**src/rtl/loopyV_data_types.sv**
```systemverilog
// ==========================================================================
// loopyV_data_types : shared types for the rv32imc memory arbiter
// Revision 1.0
// ==========================================================================
`default_nettype none

package loopyV_data_types;

    typedef enum logic [1:0] {
        OWNER_NONE = 2'd0,
        OWNER_IM   = 2'd1,
        OWNER_DM   = 2'd2
    } rsp_owner_t;

    localparam int STARVE_CNT_W = 4;

endpackage

`default_nettype wire

```
**src/rtl/mem_port_arbiter.sv**
```systemverilog
// ==========================================================================
// mem_port_arbiter : fetch/data arbiter for one single-port sync memory
// Revision 1.0
// ==========================================================================
`default_nettype none

module mem_port_arbiter
    import loopyV_data_types::*;
#(
    parameter int STARVE_LIMIT = 4
) (
    input  logic        clk,
    input  logic        rstN,

    input  logic        imReq,
    input  logic [31:0] imAddr,
    output logic        imGnt,
    output logic        imRvalid,
    output logic [31:0] imRdata,

    input  logic        dmReadEn,
    input  logic        dmWriteEn,
    input  logic [31:0] dmAddr,
    input  logic [31:0] dmWriteData,
    input  logic [3:0]  dmWriteMask,
    output logic        dmGnt,
    output logic        dmRvalid,
    output logic [31:0] dmReadData,

    input  logic        memReady,
    output logic [31:0] memAddr,
    output logic        memReadEn,
    output logic        memWriteEn,
    output logic [31:0] memWriteData,
    output logic [3:0]  memWriteMask,
    input  logic [31:0] memReadData
);

    localparam logic [STARVE_CNT_W-1:0] C_LIMIT = STARVE_CNT_W'(STARVE_LIMIT);

    logic [STARVE_CNT_W-1:0] starve_cnt_q, starve_cnt_d;
    rsp_owner_t              rsp_owner_q, rsp_owner_d;

    logic w_dm_req;
    logic w_force_im;
    logic w_gnt_dm;
    logic w_gnt_im;

    // Grants are gated by rstN so nothing reaches the memory while reset is held.
    assign w_dm_req   = dmReadEn | dmWriteEn;
    assign w_force_im = imReq && (starve_cnt_q == C_LIMIT);
    assign w_gnt_dm   = rstN && memReady && w_dm_req && !w_force_im;
    assign w_gnt_im   = rstN && memReady && imReq && !w_gnt_dm;

    assign imGnt = w_gnt_im;
    assign dmGnt = w_gnt_dm;

    always_comb begin
        memAddr      = 32'd0;
        memReadEn    = 1'b0;
        memWriteEn   = 1'b0;
        memWriteData = 32'd0;
        memWriteMask = 4'd0;
        if (w_gnt_dm) begin
            memAddr      = dmAddr;
            memReadEn    = !dmWriteEn;
            memWriteEn   = dmWriteEn;
            memWriteData = dmWriteData;
            memWriteMask = dmWriteMask;
        end else if (w_gnt_im) begin
            memAddr   = imAddr;
            memReadEn = 1'b1;
        end
    end

    always_comb begin
        imRvalid   = (rsp_owner_q == OWNER_IM);
        dmRvalid   = (rsp_owner_q == OWNER_DM);
        imRdata    = imRvalid ? memReadData : 32'd0;
        dmReadData = dmRvalid ? memReadData : 32'd0;
    end

    // A stalled memory freezes the counter even if fetch withdraws its request.
    always_comb begin
        starve_cnt_d = starve_cnt_q;
        if (memReady) begin
            if (w_gnt_dm && imReq) begin
                starve_cnt_d = (starve_cnt_q == C_LIMIT) ? starve_cnt_q
                                                         : starve_cnt_q + 1'b1;
            end else if (w_gnt_im || !imReq) begin
                starve_cnt_d = '0;
            end
        end
    end

    always_comb begin
        rsp_owner_d = OWNER_NONE;
        if (w_gnt_im) begin
            rsp_owner_d = OWNER_IM;
        end else if (w_gnt_dm && !dmWriteEn) begin
            rsp_owner_d = OWNER_DM;
        end
    end

    always_ff @(posedge clk or negedge rstN) begin
        if (!rstN) begin
            starve_cnt_q <= '0;
            rsp_owner_q  <= OWNER_NONE;
        end else begin
            starve_cnt_q <= starve_cnt_d;
            rsp_owner_q  <= rsp_owner_d;
        end
    end

endmodule

`default_nettype wire
```
**config.mk**
```make
export PLATFORM = ihp-sg13g2
export DESIGN_NAME = mem_port_arbiter
export DESIGN_NICKNAME = d
export VERILOG_FILES = /design/src/rtl/loopyV_data_types.sv /design/src/rtl/mem_port_arbiter.sv
export SDC_FILE = /design/constraint.sdc
export NUM_CORES = 1
export LEC_CHECK = 0
export ABC_AREA = 1
export BUFFER_PORTS_ARGS = -buffer_cell sg13g2_buf_2
export CELL_PAD_IN_SITES_DETAIL_PLACEMENT = 0
export CELL_PAD_IN_SITES_GLOBAL_PLACEMENT = 1
export CORE_MARGIN = 22
export CORE_UTILIZATION = 21
export CTS_CLUSTER_DIAMETER = 150
export DETAILED_ROUTE_END_ITERATION = 10
export PLACE_DENSITY_LB_ADDON = 0.08
export SYNTH_ARGS = -nofsm -noshare
export SYNTH_HDL_FRONTEND = slang
export SYNTH_SLANG_ARGS = --single-unit
export TNS_END_PERCENT = 20
```
**constraint.sdc**
```tcl
create_clock -name clk -period 2.45 [get_ports clk]
set_clock_uncertainty 0.2 [all_clocks]
set_input_delay 0.1225 -clock clk [delete_from_list [all_inputs] [get_ports clk]]
set_output_delay 0.1225 -clock clk [all_outputs]
set_load 0.005 [all_outputs]
```
Word level (Yosys, flattened, before mapping)
Index checks and enable logic that the tools add are counted.
{"block": "word_totals", "ff_bits": 6, "input_bits": 138, "output_inout_bits": 138, "elab_cells": 37}
{"block": "classes", "n_addsub": 1, "n_eq_ne": 4, "mux": 14, "n_bitwise": 1, "n_reduce_logical": 15}
{"operator": "2-to-1 mux 32 bit", "count": 5}
{"operator": "2-to-1 mux 4 bit", "count": 4}
{"operator": "logical AND 1 bit", "count": 8}
{"operator": "adder 4 x 1 -> 4 bit (second input constant)", "count": 1}
{"operator": "equality test 4 x 3 -> 1 bit (second input constant)", "count": 1}
{"operator": "zero test 1 bit", "count": 4}
{"operator": "2-to-1 mux 2 bit", "count": 2}
{"operator": "2-to-1 mux 1 bit", "count": 3}
{"operator": "AND reduction 3 bit", "count": 1}
{"operator": "equality test 2 x 1 -> 1 bit (second input constant)", "count": 1}
{"operator": "equality test 2 bit (second input constant)", "count": 1}
{"operator": "inequality test 2 bit (second input constant)", "count": 1}
{"operator": "nonzero test 2 bit", "count": 1}
{"operator": "logical OR 1 bit", "count": 1}
{"operator": "bitwise OR 1 bit", "count": 1}

Longest topological paths before layout
Gate-level depths: netlist of run 1.
{"block": "logic_depth", "depth_word": 9, "ltp_mapped": 9, "mapped_depth_nobuf": 7}

Least setup slack after synthesis of run 1
Ideal clock, no wire load.
{"block": "synth_timing", "kind": "register -> output", "from": "register starve_cnt_q[2]", "to": "output memAddr[10]", "arrival_time_ns": 0.706, "t_required_ns": 2.128, "setup_slack_ns": 1.422, "stages_incl_launch_ff": 10, "n_path_buf": 2, "path_cell_list": "dfrbpq_1 inv_4 nor2_2 nand3_1 nand2_2 buf_16 inv_16 buf_16 nand2_2 nand2_1"}
{"block": "synth_via", "elab_chain_len": 8}
{"element": "from (decl)", "line_no": "mem_port_arbiter.sv:41", "source": "logic [STARVE_CNT_W-1:0] starve_cnt_q, starve_cnt_d;"}
{"element": "from (signal assigned)", "line_no": "mem_port_arbiter.sv:110", "source": "starve_cnt_q <= starve_cnt_d;"}
{"element": "equality test 4 x 3 -> 1 bit *", "line_no": "mem_port_arbiter.sv:51", "source": "assign w_force_im = imReq && (starve_cnt_q == C_LIMIT);"}
{"element": "logical AND 1 bit *", "line_no": "mem_port_arbiter.sv:51"}
{"element": "zero test 1 bit *", "line_no": "mem_port_arbiter.sv:52", "source": "assign w_gnt_dm = rstN && memReady && w_dm_req && !w_force_im;"}
{"element": "logical AND 1 bit *", "line_no": "mem_port_arbiter.sv:52"}
{"element": "zero test 1 bit", "line_no": "mem_port_arbiter.sv:53", "source": "assign w_gnt_im = rstN && memReady && imReq && !w_gnt_dm;"}
{"element": "logical AND 1 bit", "line_no": "mem_port_arbiter.sv:53"}
{"element": "2-to-1 mux 32 bit", "line_no": "mem_port_arbiter.sv:70", "source": "end else if (w_gnt_im) begin"}
{"element": "2-to-1 mux 32 bit *", "line_no": "mem_port_arbiter.sv:64", "source": "if (w_gnt_dm) begin"}
{"element": "to (decl)", "line_no": "mem_port_arbiter.sv:31", "source": "output logic [31:0] memAddr,"}
Mark *: on every way between the ends. The rest lies on a longest branch, timed or not.

Final worst setup path of run 1
{"block": "layout_timing", "from": "input dmWriteEn", "to": "output memWriteData[21]"}
{"block": "layout_via", "elab_chain_len": 4}
{"element": "from (decl)", "line_no": "mem_port_arbiter.sv:22", "source": "input logic dmWriteEn,"}
{"element": "bitwise OR 1 bit", "line_no": "mem_port_arbiter.sv:50", "source": "assign w_dm_req = dmReadEn | dmWriteEn;"}
{"element": "logical AND 1 bit (2 in a row)", "line_no": "mem_port_arbiter.sv:52"}
{"element": "2-to-1 mux 32 bit", "line_no": "mem_port_arbiter.sv:64"}
{"element": "to (decl)", "line_no": "mem_port_arbiter.sv:34", "source": "output logic [31:0] memWriteData,"}
Every way passes these cells.

==> results of run 1 <==
[worst max-delay path, delay by kind of cell]
family,cells,cell delay [ns]
buffers and inverters,6,1.04
and+or+nand+nor,4,0.42
[routing by layer]
layer	wire length [um]	part of all wire (%)	global-route usage [%]
Metal4	217	1.4	0
Metal5	0	0	0
Metal2	8860	57	19.8
Metal3	6580	42	11.3
[where the power goes]
group / switching, mW / total, mW / internal [mW]
Combinational: 0.105 / 0.235 / 0.130
Clock: 0.0216 / 0.0666 / 0.0445
Sequential: 0.00187 / 0.139 / 0.138
Total: 0.128 / 0.441 / 0.312
[path summary, 6_finish.rpt]
check | startpoint | endpoint | slack (ns) | cells past startpoint
max in group asynchronous | rstN | starve_cnt_q[2] | 2.01 | 1
setup reg to reg | starve_cnt_q[2] | rsp_owner_q[0] | 1.27 | 7
min in group clk | imReq | starve_cnt_q[1] | 0.03 | 3
hold reg to reg | starve_cnt_q[1] | starve_cnt_q[1] | 0.11 | 2
hold / removal | rstN | starve_cnt_q[3] | 0.02 | 1
setup / recovery | dmWriteEn | memWriteData[21] | 0.55 | 10
[timing repair]
action | in CTS | in global routing
gates resized for setup | 0 | 0
hold buffers | 1 | 0
endpoints found under the hold margin | 1 | 0
[sequential cells by signal (all words and copies together), names as in the netlist]
name and flops:
starve_cnt_q 4, rsp_owner_q 2
[cell families after synthesis]
| kind of cell | count (synthesis) |
|---|---|
| simple gates | 218 |
| buf+inv | 59 |
| compound gates | 6 |
| flops | 6 |
| xor+xnor | 2 |
[per-stage QoR]
| stage | setup WS [ns] | power, mW |
|---|---|---|
| after global placement | 0.853 | 0.376 |
| after CTS | 0.515 | 0.446 |
| after global routing | 0.392 | 0.471 |
| after floorplan | 1.42 | 0.254 |
| final | 0.547 | 0.441 |
| after detailed placement | 0.788 | 0.377 |
[final cells by class]
class,instances,area [sq um],area share [%]
repair buffers,303,2710,51.9
multi-input cells,226,1920,36.9
flip-flops and latches,6,294,5.64
inverters,39,247,4.73
clock buffers,3,43.5,0.835
[layout by cell type, fill, tap and decap left out]
cell | netlist | routed
buf_2 | 0 | 275
buf_4 | 0 | 3
dlygate4sd3_1 | 0 | 1
nor2_2 | 4 | 4
nand2_1 | 43 | 43
nor2b_1 | 37 | 37
nand3_1 | 34 | 34
nand2b_1 | 1 | 1
inv_16 | 1 | 1
xnor2_1 | 2 | 2
nor2_1 | 68 | 68
o21ai_1 | 6 | 6
inv_1 | 37 | 37
dfrbpq_1 | 6 | 6
inv_4 | 1 | 1
buf_1 | 9 | 27
nand2_2 | 31 | 31
==> summary.md, run 1 <==
| Metric | Value |
|---|---|
| Max-slew violations | 0 |
| Hold slack | slightly above 0.02 ns |
| Setup CP Type | in -> out |
| Static leakage | 563 nW |
| Final setup fails | 0 |
| Final Cycle Share | 77.7% |
| Clock transition at path regs | 0.03 ns |
| Die height | 163 um |
| Cell Count, Final, Fillers Out | ~580 |
| Sequential fraction of the synthesis area | 9.92% |
| Tapcells | 0 |
| Most common cell type on the critical path | buf_1 |
| Xor and xnor area share after synthesis | 0.980% |
| Setup Fix Bufs, Post-CTS | 0 |
| Routability congestion estimate | approximately 0.65 |
| CTS buffer count | 3 |
| Worst slew pin tran | 0.220 ns |
| Final Cell Area | ~5200 sq um |
| I/O Pins | ~280 |
| Syn Inst Count | about 290 |
| CP max stage cell | dlygate4sd3_1 |
| Most instantiated library cell after synthesis | nor2_1 |
| Simple-gate share of the synthesized area | 62.1% |
| Critical path's largest stage delay | approximately 0.35 ns |
| Pre-antenna DRT Iters | 4 |
| Ranking of synthesized cells by area | nor2_1, buf_16, nand2_2, nor2b_1, nand2_1 |
| Initial Utilization | 21.3% |
| Sink Count | 6 |
| Critical path peak fanout | 8 |
| Number of synthesized register bits | 6 |
| Row count | 31 |
| Tot GR Track Use | 7.51% |
| Post-synthesis mux area share | 0% |
| TritonCTS clock tree | built |
| Arrival @ worst endpoint | 1.58 ns |
| Top cells by count, synth | nor2_1, nand2_1, inv_1, nor2b_1, nand3_1 |
| Worst endpoint required time | 2.13 ns |
| Synth warn | 1 |
| Top cell type's share of synthesized area | between 10% and 20% |
| Syn nets | between 400 and 500 |
| CTS root buf | buf_4 |
| Detailed Route Iter0 Violations | 73 |
| Syn Std Cell Area | 2960 sq um |
| Clk Latency, worst-skew pair | approximately 0.16 ns |
| Routed WL | 15,600 um |
| CP startpoint kind | input port |
| Cell variety after synth | 16 |
| Largest net degree at the start of global routing | 9 |
| Routed vias | 2,559 |
| Top_reg_cell synth | dfrbpq_1 |
| Cell count after placement | 573 |
| GRT overflow | 0 |
| IO Port Bufs | ~280 |
| Vias in the first global route | roughly 2.6k |
| Outcome | finished clean |
| Unrepaired setup endpoints after global routing | no |
| Count of nets after finishing | slightly above 700 |
| Die width | ~160 um |
| Wirelength per Cell | roughly 27 um |
| Worst hold path class | in -> async |
| Compound-gate portion of the synthesized area | under 10% |
| CTS H-tree lvls | 1 |
| Slew HR | a little over 90% |
| Crit path capture type | output pin |
| Combinational family with the most area after synthesis | simple AND/OR/NAND/NOR gates |
| CP cell instances | dlygate4sd3_1 > buf_2 > nor2_1 > nor2_2 > nand2_2 > buf_1 > buf_1 > buf_1 > nor2b_1 > buf_2 |
| Fin crit period | between 1.5 and 2 ns |
| Peak VDD IR | around 5.6 mV |
| Residual DRC | 0 |
| Setup Total Neg Slack | 0 ns |
| Final core occ | 37.5% |
| Initial antenna violation count | 0 |
| PwrDens | between 80 and 90 nW/um^2 |
| Synth area leader | nor2_1 |
| DIE AREA | between 20,000 and 30,000 sq um |
| DP HPWL | between 10,000 and 15,000 um |
| Syn_area_per_cell | a little over 10 sq um |
| Ant diodes | 0 |
| Avg Vias per Cell | 4.44 |
| Area grow syn2layout | 76.0% |
| Share of cells above drive strength 1 | a little over half |
| Achievable clock frequency | approximately 0.53 GHz |
| Final hold vios | 0 |
| Dpl cell area | approximately 5200 sq um |
| Clock Path Buffers | 2 |
| Post-route ant nets | 0 |
| First-pass GRT wire length | about 21,000 um |
| MaxCap Viol Count | 0 |
| Core area | between 10,000 and 15,000 sq um |
| Filler cell count | around 1.0k |
| Max-fanout violation count | 0 |
(Power assumes the default switching activity.)
==> run 2: changes to the inputs <==
CORE_UTILIZATION = 18   (was 21)
clock period = 1.67 ns   (was 2.45 ns; I/O delays follow)
==> summary.md, run 2 (synthesized netlist as in run 1, its figures left out) <==
| Metric | Value |
|---|---|
| MaxCap Viol Count | 0 |
| Fin crit period | 1.58 ns |
| Max Used Layer | Metal4 |
| Reg area | approximately 300 sq um |
| Commonest non-fill, non-tap cell in the layout | buf_2 |
| Setup CP Type | in -> out |
| CTS root buf | buf_4 |
| Arrival @ worst endpoint | 1.30 ns |
| Initial Utilization | 18.5% |
| Footprint of the multi-input gates | between 1500 and 2000 sq um |
| Routability congestion estimate | just over 0.6 |
| Metal3 wire length | between 7000 and 8000 um |
| Slew HR | 91.0% |
| I/O Pins | roughly 280 |
| Hold path startpoint | memReady |
| Final core occ | approximately a third |
| Largest net degree at the start of global routing | 9 |
| Residual DRC | 0 |
| Static leakage | slightly below 700 nW |
| Max-fanout violation count | 0 |
| IO Port Bufs | between 200 and 300 |
| Hold EP | starve_cnt_q[2] |
| Initial antenna violation count | 0 |
| Largest register FFs | 4 |
| WL Metal2 | approximately 7600 um |
| Achievable clock frequency | ~0.63 GHz |
| Resized Gates After CTS | 0 |
| Filler cell count | between 1k and 1.5k |
| RR Endpoint | rsp_owner_q[0] |
| Tot Pwr | 0.658 mW |
| Wirelength per Cell | between 20 and 30 um |
| First-pass GRT wire length | about 20,000 um |
| Final Cycle Share | a little over nine tenths |
| Clock transition at path regs | roughly 0.03 ns |
| Hold Path Depth | 4 |
| Critical path peak fanout | 6 |
| Worst endpoint required time | between 1 and 1.5 ns |
| Final hold vios | 0 |
| Post-route setup slack | a little under 0.09 ns |
| Top Registers | starve_cnt_q x4, rsp_owner_q x2 |
| Tot GR Track Use | approximately 6.3% |
| Routed WL | 15,200 um |
| Avg Vias per Cell | approximately 4.3 |
| Peak VDD IR | around 5.4 mV |
| Unrepaired setup endpoints after global routing | no |
| Pre-CTS setup slack | 0.259 ns |
| Area grow syn2layout | 79.1% |
| DIE AREA | between 20,000 and 30,000 sq um |
| Setup Total Neg Slack | 0 ns |
| Largest Register | starve_cnt_q |
| Pre-antenna DRT Iters | 4 |
| Clk Latency, worst-skew pair | around 0.16 ns |
| Ant diodes | 0 |
| GRT overflow | 0 |
| Worst slew pin tran | about 0.22 ns |
| Detailed Route Iter0 Violations | 80 |
| Tapcells | 0 |
| Worst hold path class | in -> reg |
| PwrDens | approximately 120 nW/um^2 |
| Die width | 172 um |
| Metal4 wire len | 186 um |
| Vias in the first global route | approximately 2.4k |
| Commonest non-fill, non-tap cells in the layout | buf_2, nor2_1, nand2_1 |
| Routed vias | roughly 2.5k |
| R2R cell count | 8 |
| Outcome | finished clean |
| CP startpoint kind | input port |
| Core area | between 15,000 and 20,000 sq um |
| CTS buffer count | 3 |
| TritonCTS clock tree | built |
| Final setup fails | 0 |
| DP HPWL | between 10,000 and 15,000 um |
| Count of nets after finishing | between 700 and 800 |
| Row count | 33 |
| Crit path capture type | output pin |
| Post-route ant nets | 0 |
| R2R setup slack | approximately 0.50 ns |
| CTS H-tree lvls | 1 |
| Die height | ~170 um |
| Sink Count | 6 |
| Worst r2r src | starve_cnt_q[2] |
| Clock Path Buffers | 2 |
| Share of cells above drive strength 1 | 54.9% |
| Max-slew violations | 0 |
run 2: stage by stage:
stage	hold slack (ns)	cell area, sq um	instances
final	0.0386	5310	585
after global routing	0.0474	5310	585
after CTS	0.0365	5280	582
after detailed placement	0.0280	5180	576
after global placement	0.0335	5180	576
after floorplan	-0.0606	2960	291
run 2: worst max path at each step:
stage / startpoint / to / slack (ns) / depth (start not counted)
2_1_floorplan: starve_cnt_q[2] / memAddr[10] / 0.68 / 9
3_3_place_gp: rstN / memWriteData[15] / 0.27 / 8
3_5_place_dp: rstN / memAddr[27] / 0.26 / 9
4_1_cts: imReq / memAddr[27] / 0.03 / 9
5_1_grt: imReq / memAddr[2] / 0.002 / 10
6_report: imReq / memAddr[2] / 0.09 / 10
run 2: routing by layer:
metal	vias up	global-route usage [%]
Metal2	1052	14.9
Metal5	-	0
Metal3	14	10.8
Metal1	1452	-
Metal4	0	0
run 2: power breakdown:
part           total [mW]  internal (mW)  switching [mW]
Combinational       0.352          0.197           0.155
Clock               0.102         0.0654          0.0359
Sequential          0.205          0.202         0.00287
Total               0.658          0.464           0.193
run 2: worst max-delay path, cell delays in order:
cell and delay (ns):
dlygate4sd3_1 0.36, buf_2 0.10, nand3_1 0.10, nand2_2 0.07, buf_2 0.09, buf_1 0.13
buf_1 0.15, nand3_1 0.09, nand2_1 0.04, buf_2 0.08
run 2: cell type report:
class	instances	area share, %
clock buffer	3	0.821
inverter	39	4.65
multi-input combinational	226	36.2
sequential	6	5.54
timing repair buffer	311	52.8
run 2: repair_timing:
action / in CTS / in global routing
endpoints found under the setup margin: 0 / 40
setup buffers: 0 / 3
hold endpoints to repair: 11 / 0
hold buffers: 3 / 0
==> run 3: changes to the inputs <==
GPL_TIMING_DRIVEN = 0   (was not set)
REMOVE_ABC_BUFFERS = 1   (was not set)
==> summary.md, run 3 (synthesized netlist as in run 1, its figures left out) <==
| Metric | Value |
|---|---|
| Die width | about 170 um |
| Cell count after placement | 578 |
| Final hold vios | 0 |
| PwrDens | between 100 and 150 nW/um^2 |
| Post-route ant nets | 0 |
| Crit path capture type | output pin |
| TritonCTS clock tree | built |
| Gate power share | between 50% and 60% |
| CTS buffer count | 3 |
| Cell Count, Final, Fillers Out | between 500 and 600 |
| Detailed Route Iter0 Violations | 74 |
| CTS root buf | buf_4 |
| Count of nets after finishing | just over 700 |
| Wirelength per Cell | about 28 um |
| DP HPWL | roughly 15,000 um |
| CTS H-tree lvls | 1 |
| Initial Utilization | a little under a fifth |
| IO Port Bufs | between 200 and 300 |
| Commonest non-fill, non-tap cells in the layout | buf_2, nor2_1, nand2_1 |
| Ant diodes | 0 |
| Residual DRC | 0 |
| Clk Latency, worst-skew pair | about 0.16 ns |
| Setup Total Neg Slack | 0 ns |
| Filler cell count | 1,153 |
| Routed WL | ~16,000 um |
| Fin crit period | approximately 1.5 ns |
| Unrepaired setup endpoints after global routing | no |
| Core area | roughly 16,000 sq um |
| Share of cells above drive strength 1 | between 50% and 60% |
| Top Registers | starve_cnt_q x4, rsp_owner_q x2 |
| Commonest non-fill, non-tap cell in the layout | buf_2 |
| Int Pwr | roughly 0.47 mW |
| Worst endpoint required time | about 1.4 ns |
| Peak VDD IR | ~1.3 mV |
| MaxCap Viol Count | 0 |
| Final Cycle Share | between 80% and 90% |
| Area grow syn2layout | 80.2% |
| Routed vias | approximately 2.6k |
| Clock Path Buffers | 2 |
| I/O Pins | roughly 280 |
| Tot Pwr | about 0.67 mW |
| Worst slew pin tran | just over 0.2 ns |
| GRT overflow | 0 |
| Post-route setup slack | 0.187 ns |
| Setup CP Type | reg -> out |
| Initial antenna violation count | 0 |
| Sink Count | 6 |
| Largest register FFs | 4 |
| Seq pwr share | 30.7% |
| Max-fanout violation count | 0 |
| Final setup fails | 0 |
| Worst r2r src | starve_cnt_q[2] |
| Largest net degree at the start of global routing | 9 |
| Slew HR | 91.9% |
| Die height | about 170 um |
| Critical path peak fanout | 8 |
| Achievable clock frequency | 0.674 GHz |
| Static leakage | between 600 and 700 nW |
| RR Endpoint | rsp_owner_q[0] |
| DIE AREA | a little under 30,000 sq um |
| Net switching power figure | roughly 0.20 mW |
| Sw Ratio | between 20% and 30% |
| R2R cell count | 8 |
| Clock power frac | around 15% |
| Largest Register | starve_cnt_q |
| Arrival @ worst endpoint | 1.20 ns |
| CP startpoint kind | flip-flop |
| Pre-antenna DRT Iters | 4 |
| Tapcells | 0 |
| Tot GR Track Use | about 7% |
| Avg Vias per Cell | ~4.4 |
| Setup crit end | memAddr[0] |
| Max-slew violations | 0 |
| Pre-CTS setup slack | -0.237 ns |
| First-pass GRT wire length | 21,700 um |
| Vias in the first global route | 2,604 |
| Routability congestion estimate | slightly above 0.6 |
| Setup crit start | starve_cnt_q[2] |
| Worst hold path class | in -> reg |
| Clock transition at path regs | 0.03 ns |
| R2R setup slack | 0.54 ns |
| Outcome | finished clean |
| Row count | 33 |
## run 3: cell count changes in the layout (fill, tap and decap cells not counted), sizes merged
cell | before | now
buf | 311 | 309
## run 3: worst min path at each step
stage / from / to / slack, ns / cells after the start
after global routing: memReady / starve_cnt_q[2] / 0.04 / 4
after CTS: memReady / starve_cnt_q[1] / 0.03 / 4
after floorplan: dmWriteEn / rsp_owner_q[1] / -0.06 / 1
final: memReady / starve_cnt_q[1] / 0.02 / 4
after detailed placement: dmWriteEn / rsp_owner_q[1] / 0.03 / 2
after global placement: dmWriteEn / rsp_owner_q[1] / 0.03 / 2
## run 3: cell type report
class / instances / area, sq um / area share (%)
timing repair buffer: 309 / 2830 / 53.0
multi-input combinational: 226 / 1920 / 36.0
sequential: 6 / 294 / 5.51
inverter: 39 / 247 / 4.62
clock buffer: 3 / 43.5 / 0.816
## run 3: repair_timing
item / 4_1_cts / 5_1_grt
resized for setup: 13 / 3
endpoints found under the hold margin: 10 / 0
setup buffers: 0 / 0
setup endpoints to repair: 33 / 14
hold buffers: 3 / 0
## run 3: per-layer routing
| metal | routed length [um] | part of all wire (%) | global-route usage, % |
|---|---|---|---|
| Metal3 | 7680 | 47 | 11.5 |
| Metal4 | 10 | 0.061 | 0 |
| Metal2 | 8670 | 53 | 16.9 |
| Metal5 | 0 | 0 | 0 |
## run 3: power groups by stage
| stage | clock network [mW] | registers (mW) | logic [mW] |
|---|---|---|---|
| floorplan | 0 | 0.206 | 0.119 |
| global placement | 0 | 0.206 | 0.342 |
| detailed placement | 0 | 0.206 | 0.354 |
| CTS | 0.103 | 0.205 | 0.365 |
| global route | 0.111 | 0.205 | 0.397 |
| finish | 0.101 | 0.205 | 0.361 |
## run 3: worst max-delay path: stages, from the launching register on
cell,delay [ns]
dfrbpq_1,0.21
inv_4,0.04
nor2_2,0.05
nand3_1,0.09
nand2_2,0.07
buf_2,0.14
buf_8,0.12
inv_16,0.03
buf_4,0.10
nand2_1,0.05
nand2_1,0.05
buf_2,0.09
## run 3: per-stage QoR
step | cell area, sq um | utilization, % | hold slack [ns]
2_1_floorplan | 2460 | - | -0.0606
3_3_place_gp | 4960 | 31.0 | 0.0318
3_5_place_dp | 5190 | 32.5 | 0.0335
4_1_cts | 5330 | 33.4 | 0.0302
5_1_grt | 5340 | 33.4 | 0.0441
6_report | 5340 | 33.4 | 0.0224
